==> config.mk <==
export PLATFORM = ihp-sg13g2
export DESIGN_NAME = forwarding_scoreboard
export DESIGN_NICKNAME = d
export VERILOG_FILES = /design/src/rtl/forwarding_scoreboard_pkg.sv /design/src/rtl/forwarding_scoreboard_fwd_match.sv /design/src/rtl/forwarding_scoreboard.sv
export SDC_FILE = /design/constraint.sdc
export NUM_CORES = 1
export LEC_CHECK = 0
export ABC_AREA = 1
export BUFFER_PORTS_ARGS = -buffer_cell sg13g2_buf_2
export CAP_MARGIN = 25
export CORE_UTILIZATION = 48
export CTS_BUF_LIST = sg13g2_buf_8 sg13g2_buf_16
export DETAILED_ROUTE_END_ITERATION = 10
export GPL_ROUTABILITY_DRIVEN = 0
export GPL_TIMING_DRIVEN = 0
export HOLD_SLACK_MARGIN = 0.03
export PLACE_DENSITY_LB_ADDON = 0.1
export SLEW_MARGIN = 20
export SYNTH_ARGS = -nofsm -noshare
export SYNTH_HDL_FRONTEND = slang
export SYNTH_SLANG_ARGS = --single-unit
==> constraint.sdc <==
create_clock -name clk -period 1.2 [get_ports clk]
set_input_delay 0.12 -clock clk [delete_from_list [all_inputs] [get_ports clk]]
set_output_delay 0.12 -clock clk [all_outputs]
set_load 0.01 [all_outputs]
==> src/rtl/forwarding_scoreboard_pkg.sv <==
// Shared types and default sizing for the EX/MEM forwarding scoreboard.
// The scoreboard records, selects and regfile-select constant live here.
package forwarding_scoreboard_pkg;

  localparam int unsigned NUM_REGS     = 8;
  localparam int unsigned REG_IDX_W    = $clog2(NUM_REGS);
  localparam int unsigned FWD_DEPTH    = 3;
  localparam int unsigned FWD_NUM_SRC  = 3;
  localparam int unsigned FWD_LOAD_LAT = 2;
  localparam int unsigned FWD_SEL_W    = $clog2(FWD_DEPTH + 1);

  typedef logic [REG_IDX_W-1:0] lc3b_reg;
  typedef logic [FWD_SEL_W-1:0] lc3b_fwd_sel;

  localparam lc3b_fwd_sel FWD_SEL_REGFILE = '0;

  typedef struct packed {
    logic    valid;
    lc3b_reg dest;
    logic    is_load;
  } fwd_rec_t;

endpackage

==> src/rtl/forwarding_scoreboard_fwd_match.sv <==
// Per-operand priority encoder: finds the youngest in-flight writer of one
// source register and flags a load whose data is not yet forwardable.
module fwd_match
  import forwarding_scoreboard_pkg::*;
#(
  parameter int unsigned DEPTH    = FWD_DEPTH,
  parameter int unsigned LOAD_LAT = FWD_LOAD_LAT,
  parameter int unsigned SEL_W    = FWD_SEL_W
) (
  input  fwd_rec_t [DEPTH-1:0] slots_i,
  input  lc3b_reg              src_i,
  input  logic                 used_i,
  output logic [SEL_W-1:0]     sel_o,
  output logic                 hit_o,
  output logic                 hazard_o
);

  // Scan oldest to youngest so the smallest matching index is the last write.
  always_comb begin
    sel_o    = SEL_W'(FWD_SEL_REGFILE);
    hit_o    = 1'b0;
    hazard_o = 1'b0;
    if (used_i) begin
      for (int j = int'(DEPTH) - 1; j >= 0; j--) begin
        if (slots_i[j].valid && (slots_i[j].dest == src_i)) begin
          hit_o    = 1'b1;
          sel_o    = SEL_W'(j + 1);
          hazard_o = slots_i[j].is_load && ((32'(j) + 32'd1) < LOAD_LAT);
        end
      end
    end
  end

endmodule

==> src/rtl/forwarding_scoreboard.sv <==
// Forwarding scoreboard: tracks in-flight writers, registers EX forward selects
// and raises the load-use stall. Optional FWD_STATS_EN adds a stall counter.
module forwarding_scoreboard
  import forwarding_scoreboard_pkg::*;
#(
  parameter  int unsigned DEPTH    = FWD_DEPTH,
  parameter  int unsigned NUM_SRC  = FWD_NUM_SRC,
  parameter  int unsigned LOAD_LAT = FWD_LOAD_LAT,
  localparam int unsigned SEL_W    = $clog2(DEPTH + 1)
) (
  input  logic                         clk,
  input  logic                         rst,
  input  logic                         advance,
  input  logic                         flush,
  input  logic                         id_valid,
  input  logic                         id_load_regfile,
  input  logic [REG_IDX_W-1:0]         id_dest,
  input  logic                         id_is_load,
  input  logic [NUM_SRC*REG_IDX_W-1:0] id_src,
  input  logic [NUM_SRC-1:0]           id_src_used,
  output logic [NUM_SRC*SEL_W-1:0]     fwd_sel_ex,
  output logic                         stall
`ifdef FWD_STATS_EN
  ,
  output logic [15:0]                  stall_count
`endif
);

  fwd_rec_t [DEPTH-1:0]       slots_q, slots_d;
  fwd_rec_t                   save_q, save_d;
  logic [NUM_SRC*SEL_W-1:0]   fwd_sel_ex_q, fwd_sel_ex_d;
  logic [NUM_SRC*SEL_W-1:0]   cand_sel;
  logic [NUM_SRC-1:0]         hit;
  logic [NUM_SRC-1:0]         hazard;
  logic                       unused_save;

  for (genvar k = 0; k < NUM_SRC; k++) begin : g_match
    fwd_match #(
      .DEPTH   (DEPTH),
      .LOAD_LAT(LOAD_LAT),
      .SEL_W   (SEL_W)
    ) u_match (
      .slots_i (slots_q),
      .src_i   (id_src[k*REG_IDX_W +: REG_IDX_W]),
      .used_i  (id_src_used[k] && id_valid),
      .sel_o   (cand_sel[k*SEL_W +: SEL_W]),
      .hit_o   (hit[k]),
      .hazard_o(hazard[k])
    );
  end

  assign stall       = |(hit & hazard);
  assign fwd_sel_ex  = fwd_sel_ex_q;
  // The save slot's record is only a select target for the datapath.
  assign unused_save = ^save_q;

  // Shift the scoreboard on advance; stalls and flushes insert bubbles.
  always_comb begin
    slots_d      = slots_q;
    save_d       = save_q;
    fwd_sel_ex_d = fwd_sel_ex_q;
    if (advance) begin
      save_d = slots_q[DEPTH-1];
      for (int j = 1; j < int'(DEPTH); j++) begin
        slots_d[j] = slots_q[j-1];
        if (flush && (j == 1)) begin
          slots_d[j].valid = 1'b0;
        end
      end
      slots_d[0].valid   = id_valid && id_load_regfile && !stall && !flush;
      slots_d[0].dest    = id_dest;
      slots_d[0].is_load = id_is_load;
      fwd_sel_ex_d       = (stall || flush) ? '0 : cand_sel;
    end
  end

  always_ff @(posedge clk or posedge rst) begin
    if (rst) begin
      slots_q      <= '0;
      save_q       <= '0;
      fwd_sel_ex_q <= '0;
    end else begin
      slots_q      <= slots_d;
      save_q       <= save_d;
      fwd_sel_ex_q <= fwd_sel_ex_d;
    end
  end

`ifdef FWD_STATS_EN
  logic [15:0] stall_count_q;

  // Saturating count of cycles in which a stall actually holds the pipe.
  always_ff @(posedge clk or posedge rst) begin
    if (rst) begin
      stall_count_q <= '0;
    end else if (stall && advance && !flush && (stall_count_q != 16'hFFFF)) begin
      stall_count_q <= stall_count_q + 16'd1;
    end
  end

  assign stall_count = stall_count_q;
`endif

endmodule

==> out/metrics.cfg, run 1 <==
[timing]
fmaxAchievable_mhz = 932
timing.slew.headroom = 0.910
grt_setup_unrepaired = false
worst-slew-pin-transition_ns = 0.225
setup_tns_ns = 0
setup_slack_ns = 0.127
finalClockSkew_ns = 0.00284
hold_violations = 0
finalCriticalPeriod_ns = 1.07
setup_viol = 0
fin_crit_sh = 0.894
drv_slew = 0
drv_fanout = 0

[global_routing]
grt_pass1_wl_mm = 7.98
antenna_found_initial = 0
grt_start_max_net_pins = 9
grt_pass1_vias = 1256
grt_overflow = 0
track_usage = 0.0687

[layout]
final_layout_size_suffix_gt1_frac = 0.214
final_cells = 224
area_growth_pct = 19.4
final_nets = 247
antennaDiodeCount = 0
fin_area_sq_um = 2750
utilization = 0.624

[synthesis]
synth-main-ff-cell = dfrbpq_1
synthTopCellsByArea = dfrbpq_1 40%, nand2_1 17%, o21ai_1 6.7%
synth_cells = 182
ys_warn_count = 1
synthTopCellsByCount = 55 x nand2_1, 19 x dfrbpq_1, 19 x inv_1
syn_nets = 204
synth_area_sq_um = 2300
synth-seq-cells = 19
synth_top_cell_by_area = dfrbpq_1
yosys.cell_count.top_type = nand2_1
synth.top_cell.area_share = 0.404
syn_area_per_cell_sq_um = 12.7
ys_types = 23
synth_seq_area_share = 0.404

[place]
pre_cts_slack_ns = 0.155
post_dp_cell_area_sq_um = 2590
port_buffers = 27
dpl.hpwl_mm = 4.02
dp_cells = 215

[clocking]
clkTransAtPathRegs_ns = 0.03
cts_tree = done
cts_buffers = 5
cts_buffer_depth = 2
htreeDepth = 2
clk_latency_ns = 0.14
cts_root_buf = buf_8
clock-sinks = 19
ctsHoldBuffers = 0

[pwr]
p_switching_w = 0.000314
peakVddDrop_mv = 6.52
leakagePower_nw = 110
p_seq_frac = 0.589
switching_share = 0.195
p_int_w = 0.00130
p_comb_frac = 0.119
p_per_area_nw_per_um2 = 586
clockPowerShare = 0.292

[setup_path]
end_kind = output port
rr_startpoint = slots_q[1]
max_stage_delay_ns = 0.22
cp.buffers_inverters = 2
worst_ep_required_time_ns = 1.08
r2r_slack_ns = 0.14
cp_max_fo = 5
criticalPathCategory = flip-flop to output port
path_cells = nor2_1 > nor3_2 > nand3_1 > nand3_1 > nand2_2 > inv_1 > buf_2
cp.arrival_ns = 0.95
rr_worst_depth = 9
cp_slowest_cell = dfrbpq_2
r2r_end = fwd_sel_ex[0]
start_kind = flip-flop
crit_cells = 7
cp_common_cell = nand3_1
cp_top_family = simple AND/OR/NAND/NOR gates

[job]
drv_cap = 0

[route]
vias_per_cell = 5.65
drt_wl_total_mm = 5.01
ant_nets = 0
first_pass_iters = 4
drt_iter0_markers = 117
via_count = 1266
wire_per_inst_um = 22.3
drcViolationCount = 0

[floorplanning]
row_count = 17
nWellTaps = 0
dieHeight_um = 104
die_area_sq_um = 10900
fp.dieW_um = 104
initial_core_util = 0.522
core_area_sq_um = 4410
ios = 29

[status]
status = completed

[hold_path]
hold_path.class = input port to flip-flop
hold_path_startpoint = id_dest[2]
min_path_cells = 3
min_to = slots_q[3]

-- cell type report --
| class | count | area [sq um] |
|---|---|---|
| fillers | 274 | 1660 |
| multi-input cells | 134 | 1200 |
| flip-flops and latches | 19 | 936 |
| repair buffers | 36 | 310 |
| inverters | 25 | 154 |
| clock buffers | 5 | 118 |
| plain buffers | 4 | 30.8 |
| clock inverters | 1 | 5.44 |
-- worst max-delay path by stage --
stage	start	endpoint	slack (ns)
after floorplan	slots_q[1]	fwd_sel_ex[0]	0.34
after global placement	slots_q[3]	fwd_sel_ex[4]	0.20
after detailed placement	slots_q[3]	fwd_sel_ex[5]	0.15
after CTS	slots_q[3]	stall	0.01
after global routing	slots_q[3]	stall	0.02
final	slots_q[3]	stall	0.13
-- metal layers --
metal | global-route usage | wire [um]
Metal5 | 0 | 0
Metal4 | 0 | 252
Metal3 | 0.111 | 2250
Metal2 | 0.172 | 2510
-- layout by cell type (no fill, tap or decap), drive strengths merged, types with 2 or more instances in the layout --
cell and count:
nand2 57, buf 45, inv 26, nor2 19
dfrbpq 19, o21ai 17, nand3 9, xnor2 7
a21oi 7, xor2 6, nand4 4, nor2b 2
nor3 2
-- through the flow --
| stage | power [W] | hold slack (ns) |
|---|---|---|
| 3_3_place_gp | 0.00113 | 0.277 |
| 6_report | 0.00161 | 0.145 |
| 3_5_place_dp | 0.00114 | 0.281 |
| 2_1_floorplan | 0.00106 | 0.216 |
| 4_1_cts | 0.00162 | 0.137 |
| 5_1_grt | 0.00168 | 0.146 |
-- sequential cells by signal, summed over array words and instances (netlist names) --
name / cells
slots_q: 13
fwd_sel_ex: 6
-- what timing repair did --
item,in CTS,in global routing
resized for setup,0,5
setup buffers,0,3
hold endpoints to repair,0,0
endpoints found under the setup margin,0,1
-- worst min-delay path: cells and delay by family --
kind | cells | cell delay, ns
buf+inv | 1 | 0.06
simple gates | 1 | 0.04
compound gates | 1 | 0.04
-- kinds of logic (layout without fill, tap and decap cells) --
group / Yosys count / count (layout) / synth area share
buffers and inverters: 29 / 71 / 0.0803
DFF: 19 / 19 / 0.404
AOI/OAI and AO/OA: 26 / 26 / 0.105
xor gates and xnor gates: 13 / 13 / 0.0819
muxes: 1 / 1 / 0.00787
and+or+nand+nor: 94 / 94 / 0.321
-- power groups by stage --
stage               registers, W  clock network (W)  logic [W]
floorplan               0.000937                  0   0.000124
global placement        0.000952                  0   0.000176
detailed placement      0.000953                  0   0.000187
CTS                     0.000946           0.000483   0.000189
global route            0.000955           0.000510   0.000217
finish                  0.000950           0.000470   0.000192
No activity file was read; power rests on OpenSTA's default activity.
==> run 2: changes to the inputs <==
--- a/config.mk
+++ b/config.mk
@@ -8,13 +8,14 @@
 export ABC_AREA = 1
 export BUFFER_PORTS_ARGS = -buffer_cell sg13g2_buf_2
 export CAP_MARGIN = 25
-export CORE_UTILIZATION = 48
+export CORE_UTILIZATION = 55
 export CTS_BUF_LIST = sg13g2_buf_8 sg13g2_buf_16
 export DETAILED_ROUTE_END_ITERATION = 10
 export GPL_ROUTABILITY_DRIVEN = 0
 export GPL_TIMING_DRIVEN = 0
 export HOLD_SLACK_MARGIN = 0.03
 export PLACE_DENSITY_LB_ADDON = 0.1
+export SETUP_SLACK_MARGIN = 0.4
 export SLEW_MARGIN = 20
 export SYNTH_ARGS = -nofsm -noshare
 export SYNTH_HDL_FRONTEND = slang
==> run 2 against run 1 <==
- register-to-register slack hardly changed
- via count is 2.1% higher
- final cell count is 2.2% higher
- critical path depth is 2 higher
- total power is 2.1% higher
- non-clock buffer count is 3 higher
- highest routed layer unchanged
==> out/metrics.cfg, run 2 (synthesized netlist as in run 1, its figures left out) <==
[status]
status = completed

[hold_path]
min_path_cells = 3
hold_path_startpoint = id_dest[1]
min_to = slots_q[2]
hold_path.class = input port to flip-flop

[pwr]
p_comb_frac = 0.122
switching_share = 0.203
p_switching_w = 0.000334
power_w = 0.00165
p_per_area_nw_per_um2 = 582
leakagePower_nw = 82.7
p_seq_frac = 0.579
peakVddDrop_mv = 5.15
clockPowerShare = 0.300
p_int_w = 0.00131

[global_routing]
use_metal3 = 0.115
antenna_found_initial = 0
grt_start_max_net_pins = 9
grt_pass1_wl_mm = 8.30
grt_util_metal4 = 0.00401
grt_overflow = 0
grt.busiest_layer = Metal2
grt.metal2_usage = 0.201
track_usage = 0.0773
grt_pass1_vias = 1348

[layout]
most-common-layout-cells = 55 x nand2_1, 28 x buf_2, 21 x inv_1, 17 x o21ai_1, 14 x buf_1
fill_cells = 194
final_layout_size_suffix_gt1_frac = 0.253
antennaDiodeCount = 0
final_nets = 250
utilization = 0.727
area_growth_pct = 22.7
final_common_cell = nand2_1
largest_register = slots_q
final_cells = 229
multi_input_area_sq_um = 1210
largest_reg_flops = 13
register_area_sq_um = 943

[timing]
worst-slew-pin-transition_ns = 0.234
drv_slew = 0
setup_viol = 0
hold_violations = 0
setup_slack_ns = 0.130
grt_setup_unrepaired = true
drv_fanout = 0
finalClockSkew_ns = 0.00358
setup_tns_ns = 0
finalCriticalPeriod_ns = 1.07
timing.slew.headroom = 0.907
fin_crit_sh = 0.892
fmaxAchievable_mhz = 935

[setup_path]
rr_startpoint = slots_q[1]
start_kind = flip-flop
cp_slowest_cell = dfrbpq_2
rr_worst_depth = 9
worst_ep_required_time_ns = 1.08
max_stage_delay_ns = 0.22
end_kind = output port
cp_top_family = simple AND/OR/NAND/NOR gates
cp.buffers_inverters = 3
r2r_slack_ns = 0.14
cp.arrival_ns = 0.95
criticalPathCategory = flip-flop to output port
r2r_end = fwd_sel_ex[5]
cp_max_fo = 5
path_cells = inv_1 > nand2_1 > nand2_1 > nor2_2 > nand3_1 > nand3_1 > nand2_2 > inv_1 > buf_2

[route]
metal2_length_mm = 2.60
drcViolationCount = 0
vias_per_cell = 5.65
routed-wl-metal3_mm = 2.13
via_count = 1293
first_pass_iters = 4
ant_nets = 0
drt_wl_total_mm = 4.96
wl_metal4_um = 233
wire_per_inst_um = 21.7
drt_iter0_markers = 82

[job]
drv_cap = 0

[floorplanning]
ios = 29
fp.dieW_um = 99.7
die_area_sq_um = 9950
core_area_sq_um = 3890
initial_core_util = 0.592
dieHeight_um = 99.7
nWellTaps = 0
row_count = 16

[clocking]
cts_tree = done
clock-sinks = 19
clkTransAtPathRegs_ns = 0.03
htreeDepth = 2
cts_root_buf = buf_8
cts_buffer_depth = 2
clk_latency_ns = 0.14
cts_buffers = 5

[place]
pre_cts_slack_ns = 0.208
port_buffers = 27
dp_cells = 215
dpl.hpwl_mm = 3.91

==> run 2: worst max path at each step <==
| stage | slack, ns | from | to | depth (start not counted) |
|---|---|---|---|---|
| 2_1_floorplan | 0.39 | slots_q[1] | fwd_sel_ex[5] | 7 |
| 3_3_place_gp | 0.27 | slots_q[2] | fwd_sel_ex[4] | 9 |
| 3_5_place_dp | 0.21 | slots_q[2] | fwd_sel_ex[5] | 7 |
| 4_1_cts | 0.15 | slots_q[2] | stall | 7 |
| 5_1_grt | 0.01 | slots_q[2] | fwd_sel_ex[5] | 8 |
| 6_report | 0.13 | slots_q[2] | stall | 9 |
==> run 2: routing by layer <==
layer   vias to the layer above  share of wire
Metal1                      676              -
Metal3                       45           0.43
Metal4                        0          0.047
Metal2                      572           0.52
Metal5                        -              0
==> run 2: worst reg2reg max path, stage delays in order, from the launching register on <==
cell and delay [ns]:
dfrbpq_2 0.22, inv_4 0.04, o21ai_1 0.11, nor2_2 0.06, nand3_1 0.06, nand3_1 0.09
nand2_2 0.07, buf_8 0.08, nand2_2 0.08, o21ai_1 0.12
==> run 2: final cells by class <==
class                   count  share of cell area
clock inverters             3             0.00578
flip-flops and latches     19               0.334
clock buffers               5              0.0417
plain buffers               4              0.0109
multi-input cells         134               0.429
repair buffers             39               0.123
inverters                  25              0.0552
==> run 2: power by group through the flow <==
stage | clock, W | sequential (W) | combinational [W]
2_1_floorplan | 0 | 0.000945 | 0.000126
3_3_place_gp | 0 | 0.000959 | 0.000177
3_5_place_dp | 0 | 0.000959 | 0.000190
4_1_cts | 0.000495 | 0.000952 | 0.000192
5_1_grt | 0.000520 | 0.000958 | 0.000225
6_report | 0.000493 | 0.000952 | 0.000200
==> run 2: stage by stage <==
| stage | hold WS, ns | instance area [sq um] |
|---|---|---|
| finish | 0.146 | 2830 |
| global route | 0.157 | 2830 |
| CTS | 0.142 | 2780 |
| detailed placement | 0.280 | 2620 |
| global placement | 0.277 | 2570 |
| floorplan | 0.216 | 2330 |
==> run 2: repair_timing <==
action / 4_1_cts / 5_1_grt
resized for setup: 0 / 5
setup endpoints to repair: 8 / 8
hold buffers: 0 / 0
setup buffers: 4 / 2
pin swaps: 1 / 4
